==> src/rtl/sha1_pkg.sv <==
// Shared SHA-1 constants, FSM state type and context type.
package sha1_pkg;

   localparam logic [159:0] SHA1_IV =
      160'h67452301_EFCDAB89_98BADCFE_10325476_C3D2E1F0;

   localparam logic [31:0] K0 = 32'h5A827999;
   localparam logic [31:0] K1 = 32'h6ED9EBA1;
   localparam logic [31:0] K2 = 32'h8F1BBCDC;
   localparam logic [31:0] K3 = 32'hCA62C1D6;

   typedef enum logic [1:0] {FILL, START, WAIT, OUT} state_t;

   typedef logic [159:0] sha1_ctx_t;

   // Final message word: keep bytes 0..n-1, put the 0x80 marker in byte n, zero the rest.
   function automatic logic [31:0] pad_last_word(input logic [31:0] data, input logic [2:0] n);
      logic [31:0] w;
      w = '0;
      for (int b = 0; b < 4; b++) begin
         if (b < int'(n))
            w[31-8*b -: 8] = data[31-8*b -: 8];
         else if (b == int'(n))
            w[31-8*b -: 8] = 8'h80;
      end
      return w;
   endfunction

   // Byte counts above four are treated as a full word.
   function automatic logic [2:0] clamp_bytes(input logic [2:0] n);
      return (n > 3'd4) ? 3'd4 : n;
   endfunction

endpackage

==> src/rtl/sha1_stream_if.sv <==
// Word-stream input and digest output handshakes of the SHA-1 streamer.
interface sha1_stream_if;
   logic         in_valid;
   logic         in_ready;
   logic [31:0]  in_data;
   logic         in_last;
   logic [2:0]   in_bytes;
   logic         digest_valid;
   logic         digest_ready;
   logic [159:0] digest;

   modport master (
      output in_valid, in_data, in_last, in_bytes, digest_ready,
      input  in_ready, digest_valid, digest
   );

   modport slave (
      input  in_valid, in_data, in_last, in_bytes, digest_ready,
      output in_ready, digest_valid, digest
   );
endinterface

==> src/rtl/sha1_block.sv <==
// One SHA-1 compression per start: one round per clock, done pulses 80 cycles after the load edge.
module sha1_block
   import sha1_pkg::*;
(
   input  logic         clk,
   input  logic         start,
   input  sha1_ctx_t    context_in,
   input  logic [511:0] block,
   output logic         done,
   output sha1_ctx_t    context_out
);

   logic [31:0] a, b, c, d, e;
   logic [31:0] w [16];
   logic [6:0]  round;
   logic        running;
   logic [31:0] f, k, temp, w_new, w_mix;

   // Round function, constant, and next schedule word for the current round.
   always_comb begin
      f = b ^ c ^ d;
      k = K3;
      if (round < 7'd20) begin
         f = (b & c) | (~b & d);
         k = K0;
      end else if (round < 7'd40) begin
         k = K1;
      end else if (round < 7'd60) begin
         f = (b & c) | (b & d) | (c & d);
         k = K2;
      end
      temp  = {a[26:0], a[31:27]} + f + e + k + w[0];
      w_mix = w[13] ^ w[8] ^ w[2] ^ w[0];
      w_new = {w_mix[30:0], w_mix[31]};
   end

   // Load on start, then run 80 rounds over a sliding 16-word schedule window.
   always_ff @(posedge clk) begin
      done <= 1'b0;
      if (start) begin
         {a, b, c, d, e} <= context_in;
         for (int i = 0; i < 16; i++)
            w[i] <= block[511-32*i -: 32];
         round   <= '0;
         running <= 1'b1;
      end else if (running) begin
         a <= temp;
         b <= a;
         c <= {b[1:0], b[31:2]};
         d <= c;
         e <= d;
         for (int i = 0; i < 15; i++)
            w[i] <= w[i+1];
         w[15] <= w_new;
         round <= round + 7'd1;
         if (round == 7'd79) begin
            running <= 1'b0;
            done    <= 1'b1;
         end
      end
   end

   assign context_out = {context_in[159:128] + a, context_in[127:96] + b,
                         context_in[95:64] + c, context_in[63:32] + d,
                         context_in[31:0] + e};

endmodule

==> src/rtl/sha1_stream.sv <==
// Streams big-endian words into 512-bit blocks, pads the message, chains sha1_block, and hands out the digest.
module sha1_stream
   import sha1_pkg::*;
#(
   parameter int LEN_W = 64
)
(
   input  logic clk,
   input  logic rst_n,
   sha1_stream_if.slave bus,
   output logic busy
);

   localparam int CNT_W = LEN_W - 3;

   state_t           state, state_next;
   sha1_ctx_t        h, ctx_out;
   logic [31:0]      buffer [16];
   logic [511:0]     block_flat;
   logic [3:0]       word_idx;
   logic [CNT_W-1:0] byte_cnt, byte_cnt_next;
   logic             final_blk, len_pending, pad80_pending;
   logic             start, done, accept;
   logic [2:0]       n, inc;
   logic [4:0]       p, word_idx_ext;
   logic [63:0]      len_new, len_old;

   sha1_block u_block (
      .clk         (clk),
      .start       (start),
      .context_in  (h),
      .block       (block_flat),
      .done        (done),
      .context_out (ctx_out)
   );

   // Derived handshake, padding position and message bit lengths.
   always_comb begin
      accept        = bus.in_valid & bus.in_ready;
      n             = clamp_bytes(bus.in_bytes);
      inc           = bus.in_last ? n : 3'd4;
      byte_cnt_next = byte_cnt + CNT_W'(inc);
      word_idx_ext  = {1'b0, word_idx};
      p             = word_idx_ext + ((n == 3'd4) ? 5'd1 : 5'd0);
      len_new       = '0;
      len_new[LEN_W-1:0] = {byte_cnt_next, 3'b000};
      len_old       = '0;
      len_old[LEN_W-1:0] = {byte_cnt, 3'b000};
      block_flat    = '0;
      for (int i = 0; i < 16; i++)
         block_flat[511-32*i -: 32] = buffer[i];
   end

   // State register.
   always_ff @(posedge clk or negedge rst_n) begin
      if (!rst_n)
         state <= FILL;
      else
         state <= state_next;
   end

   // Next-state logic.
   always_comb begin
      state_next = state;
      case (state)
         FILL:  if (accept && (bus.in_last || word_idx == 4'd15)) state_next = START;
         START: state_next = WAIT;
         WAIT:  if (done) begin
                   if (final_blk)        state_next = OUT;
                   else if (len_pending) state_next = START;
                   else                  state_next = FILL;
                end
         OUT:   if (bus.digest_ready) state_next = FILL;
         default: state_next = FILL;
      endcase
   end

   // State-decoded outputs.
   always_comb begin
      bus.in_ready     = (state == FILL);
      bus.digest_valid = (state == OUT);
      start            = (state == START);
      busy             = (state != FILL);
   end

   assign bus.digest = h;

   // Buffer fill, padding, hash chaining and message bookkeeping.
   always_ff @(posedge clk or negedge rst_n) begin
      if (!rst_n) begin
         h             <= SHA1_IV;
         word_idx      <= '0;
         byte_cnt      <= '0;
         final_blk     <= 1'b0;
         len_pending   <= 1'b0;
         pad80_pending <= 1'b0;
         for (int i = 0; i < 16; i++)
            buffer[i] <= '0;
      end else begin
         case (state)
            FILL: if (accept) begin
               byte_cnt <= byte_cnt_next;
               if (!bus.in_last) begin
                  buffer[word_idx] <= bus.in_data;
                  if (word_idx != 4'd15)
                     word_idx <= word_idx + 4'd1;
               end else begin
                  for (int i = 0; i < 16; i++) begin
                     if (5'(i) == word_idx_ext)
                        buffer[i] <= pad_last_word(bus.in_data, n);
                     else if (5'(i) > word_idx_ext) begin
                        if (5'(i) == p)
                           buffer[i] <= 32'h8000_0000;
                        else if (p <= 5'd13 && i == 14)
                           buffer[i] <= len_new[63:32];
                        else if (p <= 5'd13 && i == 15)
                           buffer[i] <= len_new[31:0];
                        else
                           buffer[i] <= '0;
                     end
                  end
                  if (p <= 5'd13)
                     final_blk <= 1'b1;
                  else begin
                     len_pending <= 1'b1;
                     if (p == 5'd16)
                        pad80_pending <= 1'b1;
                  end
               end
            end
            WAIT: if (done) begin
               h <= ctx_out;
               if (!final_blk && len_pending) begin
                  for (int i = 0; i < 16; i++)
                     buffer[i] <= '0;
                  buffer[0]     <= pad80_pending ? 32'h8000_0000 : 32'h0;
                  buffer[14]    <= len_old[63:32];
                  buffer[15]    <= len_old[31:0];
                  len_pending   <= 1'b0;
                  pad80_pending <= 1'b0;
                  final_blk     <= 1'b1;
               end else if (!final_blk)
                  word_idx <= '0;
            end
            OUT: if (bus.digest_ready) begin
               h         <= SHA1_IV;
               byte_cnt  <= '0;
               word_idx  <= '0;
               final_blk <= 1'b0;
               for (int i = 0; i < 16; i++)
                  buffer[i] <= '0;
            end
            default: ;
         endcase
      end
   end

endmodule

==> src/flat_wrapper.sv <==
// flat-port wrapper written by rule: the top's interface ports become plain ports
module sha1_stream_flat import sha1_pkg::*;
#(
   parameter int LEN_W = 64
)
  (clk, rst_n, busy, bus_in_valid, bus_in_data, bus_in_last, bus_in_bytes, bus_digest_ready, bus_in_ready, bus_digest_valid, bus_digest);
  sha1_stream_if bus_i ();
  input  logic clk;
  input  logic rst_n;
  output logic busy;
  input wire logic [$bits(bus_i.in_valid)-1:0] bus_in_valid;
  input wire logic [$bits(bus_i.in_data)-1:0] bus_in_data;
  input wire logic [$bits(bus_i.in_last)-1:0] bus_in_last;
  input wire logic [$bits(bus_i.in_bytes)-1:0] bus_in_bytes;
  input wire logic [$bits(bus_i.digest_ready)-1:0] bus_digest_ready;
  output wire logic [$bits(bus_i.in_ready)-1:0] bus_in_ready;
  output wire logic [$bits(bus_i.digest_valid)-1:0] bus_digest_valid;
  output wire logic [$bits(bus_i.digest)-1:0] bus_digest;
  assign bus_i.in_valid = bus_in_valid;
  assign bus_i.in_data = bus_in_data;
  assign bus_i.in_last = bus_in_last;
  assign bus_i.in_bytes = bus_in_bytes;
  assign bus_i.digest_ready = bus_digest_ready;
  assign bus_in_ready = bus_i.in_ready;
  assign bus_digest_valid = bus_i.digest_valid;
  assign bus_digest = bus_i.digest;
  sha1_stream #(.LEN_W(LEN_W)) u_core (.clk(clk), .rst_n(rst_n), .bus(bus_i), .busy(busy));
endmodule
==> config.mk <==
export PLATFORM = asap7
export DESIGN_NAME = sha1_stream_flat
export DESIGN_NICKNAME = d
export VERILOG_FILES = /design/src/rtl/sha1_pkg.sv /design/src/rtl/sha1_stream_if.sv /design/src/rtl/sha1_block.sv /design/src/rtl/sha1_stream.sv /design/src/flat_wrapper.sv
export SDC_FILE = /design/constraint.sdc
export NUM_CORES = 2
export LEC_CHECK = 0
export BUFFER_PORTS_ARGS = -buffer_cell BUFx2_ASAP7_75t_R
export CORE_MARGIN = 2.5
export CORE_UTILIZATION = 60
export CORNER = TC
export CTS_CLUSTER_SIZE = 10
export DETAILED_ROUTE_END_ITERATION = 6
export PLACE_DENSITY = 0.79
export SYNTH_ARGS = -nofsm -noshare
export SYNTH_HDL_FRONTEND = slang
export SYNTH_HIERARCHICAL = 1
export SYNTH_MINIMUM_KEEP_SIZE = 0
export SYNTH_SLANG_ARGS = --single-unit
==> constraint.sdc <==
# times in ps, capacitances in fF
create_clock -name clk -period 2410 [get_ports clk]
set_input_delay 120.5 -clock clk [delete_from_list [all_inputs] [get_ports clk]]
set_output_delay 120.5 -clock clk [all_outputs]
set_load 1 [all_outputs]
[After elaboration in Yosys (flattened, before gate mapping)]
Memories as Yosys holds them, arrays and structs flattened.
Index checks and enable logic that the tools add are counted.
Word-level totals
  memories kept: 1
  bits of input ports: 40
  register bits: 911
  bits in writable memories: 512
  word-level logic and storage cells: 358
Operators by class
  multiplexer cells: 147
  reduce and logical (&&, ||, !) cells: 38
  bitwise gates (word level): 32
  equal/unequal tests: 70
  $lt $le $gt $ge: 26
  $add $sub $neg: 13
Memory list
  u_core.u_block.w: words 16, bits a word 32, read ports 16, clocked after memory_dff 0, write ports 16, line sha1_block.sv:14  | logic [31:0] w [16];
Operators with widths (count)
  2-to-1 mux 32 bit: 81
  2-to-1 mux 512 bit: 5
  case mux 512 bit (3 select lines): 1
  bitwise mux 512 bit: 1
  2-to-1 mux 160 bit: 2
  case mux 160 bit (2 select lines): 1
  adder 32 bit: 9
  bitwise XOR 32 bit: 5
  AND 32 bit: 4
  demux 32 bit (select 4 bit): 1
  2-to-1 mux 61 bit: 2
  case mux 61 bit (2 select lines): 1
  AND reduction 6 bit: 17
  OR 32 bit: 3
  2-to-1 mux 8 bit: 8
  != test 4 bit, second input constant: 16
  adder 61 x 3 -> 61 bit: 1
  equality test 4 x 5 -> 1 bit, first input constant: 8
  equality test 4 bit, first input constant: 8
  greater-than comparator 4 bit, first input constant: 8
  NOT 32 bit: 1
  2-to-1 mux 31 bit: 1
  2-to-1 mux 4 bit: 7
  2-to-1 mux 1 bit: 25
  other kinds (53): 110

[Depth between registers and ports, before layout]
  depth after elaboration: 13
  gate-level depth with buffers: 26
  depth with buffers taken out: 24

[Modules after synthesis]
Netlist, hierarchy kept.
Modules (own cells, without submodules)
  sha1_block: area an instance 655.415 µm², seq. area each 198.580 µm², cells each 5279, times used 1
  sha1_stream: area an instance 523.859 µm², seq. area each 281.277 µm², cells each 3698, times used 1

[Worst setup path after synthesis]
No wires, ideal clock.
  path type: flip-flop to flip-flop
  start: reg u_core.u_block.round[4]
  end: reg u_core.u_block.a[29]
  data required time: 2403.2 ps
  setup time: 6.8 ps
  stages on the path, launching flop included: 26
  setup slack: 1551.8 ps
  arrival: 851.5 ps
  cell sequence: DFFHQNx1 -> AO21x2 -> AND2x2 -> INVx1 -> NAND2x1 -> BUFx2 -> AOI21x1 -> AO21x1 -> FAx1 -> INVx1 -> FAx1 -> INVx1 -> FAx1 -> INVx1 -> FAx1 -> MAJx2 -> MAJx2 -> MAJx2 -> OAI21x1 -> AOI21x1 -> OA211x2 -> OA21x2 -> OA21x2 -> OA31x2 -> XNOR2x2 -> AO222x2
On the way
  longest elaborated chain between the ends: 10
  elaborated cells between the ends (all ways): 15
RTL lines
  from (decl): line sha1_block.sv:15  | logic [6:0] round;
  from (signal assigned): line sha1_block.sv:55  | round <= round + 7'd1;
  less-than comparator 7 x 6 -> 1 bit: line sha1_block.sv:28  | end else if (round < 7'd60) begin
  2-to-1 mux 32 bit: line sha1_block.sv:28
  2-to-1 mux 32 bit: line sha1_block.sv:26  | end else if (round < 7'd40) begin
  2-to-1 mux 32 bit: line sha1_block.sv:23  | if (round < 7'd20) begin
  adder 32 bit (2 in series): line sha1_block.sv:32  | temp = {a[26:0], a[31:27]} + f + e + k + w[0];
  adder 32 bit (*) (2 in series): line sha1_block.sv:32
  2-to-1 mux 32 bit (*): line sha1_block.sv:46  | end else if (running) begin
  2-to-1 mux 32 bit (*): line sha1_block.sv:40  | if (start) begin
  to (signal assigned): line sha1_block.sv:41  | {a, b, c, d, e} <= context_in;
  to (signal assigned): line sha1_block.sv:47  | a <= temp;
  to (decl): line sha1_block.sv:13  | logic [31:0] a, b, c, d, e;
Every way passes the cells marked *; elsewhere a longest branch is shown, timed or not. The select of a mux whose other input is x is not followed.
A chain may end at the register's enable or synchronous reset.

[Worst setup path in the final report]
  start: reg u_core.u_block.round[3]
  end: reg u_core.u_block.a[29]
Same word-level chain as after synthesis.

==> reports/summary.json <==
{
  "worst_setup_path": {
    "critPathCaptureType": "register",
    "path_cells": "NOR2x1 > NAND2x1 > AND2x2 > NAND2x1 > BUFx3 > AO21x1 > OA21x2 > FAx1 > AO221x1 > XNOR2x2 > XNOR2x2 > NOR2x1 > FAx1 > MAJx2 > MAJx2 > MAJx2 > OAI21x1 > AOI21x1 > OA211x2 > OA21x2 > OA21x2 > OA31x2 > XNOR2x2 > AO222x2",
    "max_stage_delay_ps": 95,
    "delay_heaviest_family_cp": "compound AO/OA/AOI/OAI gates",
    "critical_path_rt_ps": 2508,
    "startpoint_type": "register",
    "critical_path.n_buffers_inverters": 1,
    "cp_data_arrival_time_ps": 1080,
    "critPathSlowestCell": "NAND2x1",
    "crit_type": "reg -> reg",
    "critical_path.max_fanout": 35
  },
  "floorplan": {
    "die_height_um": 49.3,
    "fp-row-count": 163,
    "die-width_um": 49.3,
    "floorplan.initialDensity_pct": 60.5,
    "num_io_pins": 203,
    "die_area_um2": 2430,
    "core-area_um2": 1950
  },
  "yosys": {
    "synth_top_area_cell": "DFFASRHQNx1",
    "post_synthesis_cell_area_um2": 1180,
    "leading_register_cell_type_out_of_synthesis": "DFFASRHQNx1",
    "yosysTopAreaCellShare_pct": 23.9,
    "synthCells": 8977,
    "yosys_register_bits": 1423,
    "syn_avg_cell_area_um2": 0.131,
    "synth.top_cells.by_count": "1390 x INVx1, 1352 x AO21x1, 793 x NAND2x1",
    "synth_cell_type_count": 52,
    "synth.yosys.warnings": 34,
    "synth.area.top_cells": "DFFASRHQNx1 24%, DFFHQNx1 17%, AO21x1 10%",
    "fraction_of_registers_with_async_set_or_reset_after_synthesis_pct": 52.1,
    "synth_most_common_cell": "INVx1",
    "synth-seq-area-share_pct": 40.7
  },
  "cts": {
    "postCtsSetupBuffers": 0,
    "cts_resized": 0,
    "tritoncts": "built",
    "worst_setup_hold_path_clk_slew_ps": 12,
    "numCtsBuffers": 160,
    "cts.hold.buffers_added": 0,
    "clock-sinks": 1423,
    "cts-root-buf": "BUFx16f",
    "cts_htree_levels": 4,
    "clock_insertion_delay_at_the_later_pin_of_the_skew_report_ps": 121,
    "ctsLongestPathBuffers": 3
  },
  "status": {
    "failed_checks": "slew limit",
    "run_status": "complete, but fails checks"
  },
  "placed_design": {
    "port_buffers": 202,
    "detailedPlace.worstSlack_ps": 1452,
    "routabilityCongestion": 0.655,
    "hpwl_um": 22900
  },
  "global_route": {
    "globalRoute.busiestLayer": "M3",
    "use_m2_pct": 31.5,
    "gr_ovfl_total": 0,
    "groute.layer.m3.usage_pct": 35.5,
    "grt_start_max_net_pins": 210,
    "global_route.usage.total_pct": 15.9,
    "grt_pass1_wl_um": 48100,
    "m4_track_utilization_from_global_routing_pct": 5.40,
    "grt_pass1_vias": 78500
  },
  "route": {
    "drtIter0Drc": 2820,
    "total_wirelength_of_the_detailed_routed_design_um": 33600,
    "overall_via_count_from_detail_route": 90100,
    "ant_nets": 0,
    "route.detailed.vias_per_inst": 8.95,
    "post-route-drc-count": 0,
    "route.detailed.wl_per_inst_um": 3.34,
    "drtPass1Iterations": 6
  },
  "sta": {
    "hold_violations": 0,
    "final-max-slew-violation-count": 315,
    "setup-violations-final": 0,
    "worst_setup_slack_final_ps": 1428,
    "final_min_period_over_clock_period_pct": 40.8,
    "max_slew_margin_vs_limit_pct": -44.8,
    "finClkSkew_ps": 18.7,
    "grt_setup_unrepaired": "no",
    "timing.setup.tns_ps": 0,
    "final.min_clock_period_ps": 982,
    "worst-slew-pin-transition_ps": 463,
    "timing.fmax_mhz": 1020
  },
  "layout": {
    "area_growth_syn_to_layout_pct": 9.05,
    "count_of_nets_after_finishing": 9700,
    "final_util_pct": 66.0,
    "antenna_cells_inserted": 0,
    "final_layout_size_suffix_gt1_share_pct": 25.6
  },
  "power_and_ir_drop": {
    "pwr-share-clk_pct": 65.8,
    "peakVddDrop_uv": 795,
    "seq_power_share_pct": 32.3,
    "power.density_cell_area_nw_per_um2": 1220,
    "finalPower_mw": 1.57,
    "power_frac_comb_pct": 1.9,
    "power.internal_mw": 1.23,
    "power.static_leakage_nw": 1280,
    "power.share.switching_pct": 21.9,
    "power.net_switching_uw": 344
  },
  "job": {
    "max_cap_viol_count": 0
  },
  "hold_path": {
    "hold_class": "in -> async"
  }
}
-- placed cells by master (no fill, tap or decap), types with 70 or more instances in the layout --
cell type / n
AND2x2: 188
AND3x1: 564
AND4x1: 79
AO21x1: 1352
AO221x1: 98
AO32x1: 206
BUFx2: 311
BUFx24: 165
DFFASRHQNx1: 742
DFFHQNx1: 680
FAx1: 127
INVx1: 1386
MAJx2: 147
NAND2x1: 793
OA211x2: 730
OA21x2: 231
OAI21x1: 70
OR2x2: 81
OR3x1: 80
TIEHIx1: 742
XNOR2x2: 331
XOR2x2: 153
-- worst reg2reg max path: stages (launching register included) --
cell,delay [ps]
DFFHQNx1,75
NOR2x1,25
NAND2x1,12
AND2x2,59
NAND2x1,99
BUFx3,69
AO21x1,34
OA21x2,24
FAx1,65
AO221x1,49
XNOR2x2,34
XNOR2x2,39
NOR2x1,15
FAx1,28
MAJx2,37
MAJx2,32
MAJx2,30
OAI21x1,24
AOI21x1,22
OA211x2,40
OA21x2,30
OA21x2,30
OA31x2,26
XNOR2x2,26
AO222x2,42
-- power groups by stage --
stage | registers, mW | clock network (mW) | logic (mW)
finish | 0.507 | 1.03 | 0.0293
CTS | 0.507 | 1.03 | 0.0278
floorplan | 0.519 | 0 | 0.0152
global route | 0.507 | 1.06 | 0.0307
detailed placement | 0.519 | 0 | 0.0278
global placement | 0.519 | 0 | 0.0278
-- registers in the layout, indices dropped and copies added (netlist names), 4 cells and up --
signal	cells
u_core/u_block/c	32
u_core/u_block/d	32
u_core/u_block/b	32
u_core/u_block/w	512
u_core/block_flat	512
u_core/u_block/a	32
u_core/word_idx	4
u_core/u_block/e	32
u_core/u_block/round	7
u_core/byte_cnt	61
u_core/bus.digest	160
-- final timing paths --
kind,from,endpoint,depth (start not counted),slack (ps)
max,u_core/u_block/round[3],u_core/u_block/a[29],24,1428
min,rst_n,u_core/bus.digest[58],1,16
max reg2reg,u_core/u_block/round[3],u_core/u_block/a[29],24,1428
min reg2reg,u_core/block_flat[497],u_core/u_block/w[0][17],2,58
max in group asynchronous,rst_n,u_core/block_flat[35],4,1898
min in group clk,bus_in_data[14],u_core/block_flat[46],4,57
-- per-layer routing --
layer	vias up	wire length [um]	part of all wire [%]
M7	-	9	0.027
M6	4	26	0.077
M5	28	1550	4.6
M4	982	5000	15
M3	8652	17700	53
M2	49900	9320	28
M1	30600	-	-
-- stage by stage --
stage,instance area (um^2),std cells,hold WS [ps]
2_1_floorplan,1210,9718,55.2
3_3_place_gp,1200,9772,57.3
3_5_place_dp,1200,9774,57.6
4_1_cts,1280,10100,2.62
5_1_grt,1290,10100,8.30
6_report,1290,10100,15.6
-- area by class of cell --
class                      instances  area [um^2]
tie                              742         32.5
fill                            9398          663
multi-input combinational       5534          592
clock buffer                     271         78.3
inverter                        1397         61.3
sequential                      1423          480
timing repair buffer             275         24.4
clock inverter                    13         5.31
tap                              408         11.9
-- logic make-up after synthesis --
kind of cell / share of synthesized area [%]
AO/OA/AOI/OAI: 25.2
AND/OR/NAND/NOR: 14.5
flip-flops: 40.7
buffers and inverters: 9.07
XOR/XNOR: 6.66
adder cells (fa/ha/maj): 3.83
other: 0.00371
Note: power is estimated with default switching activity, not from simulation.
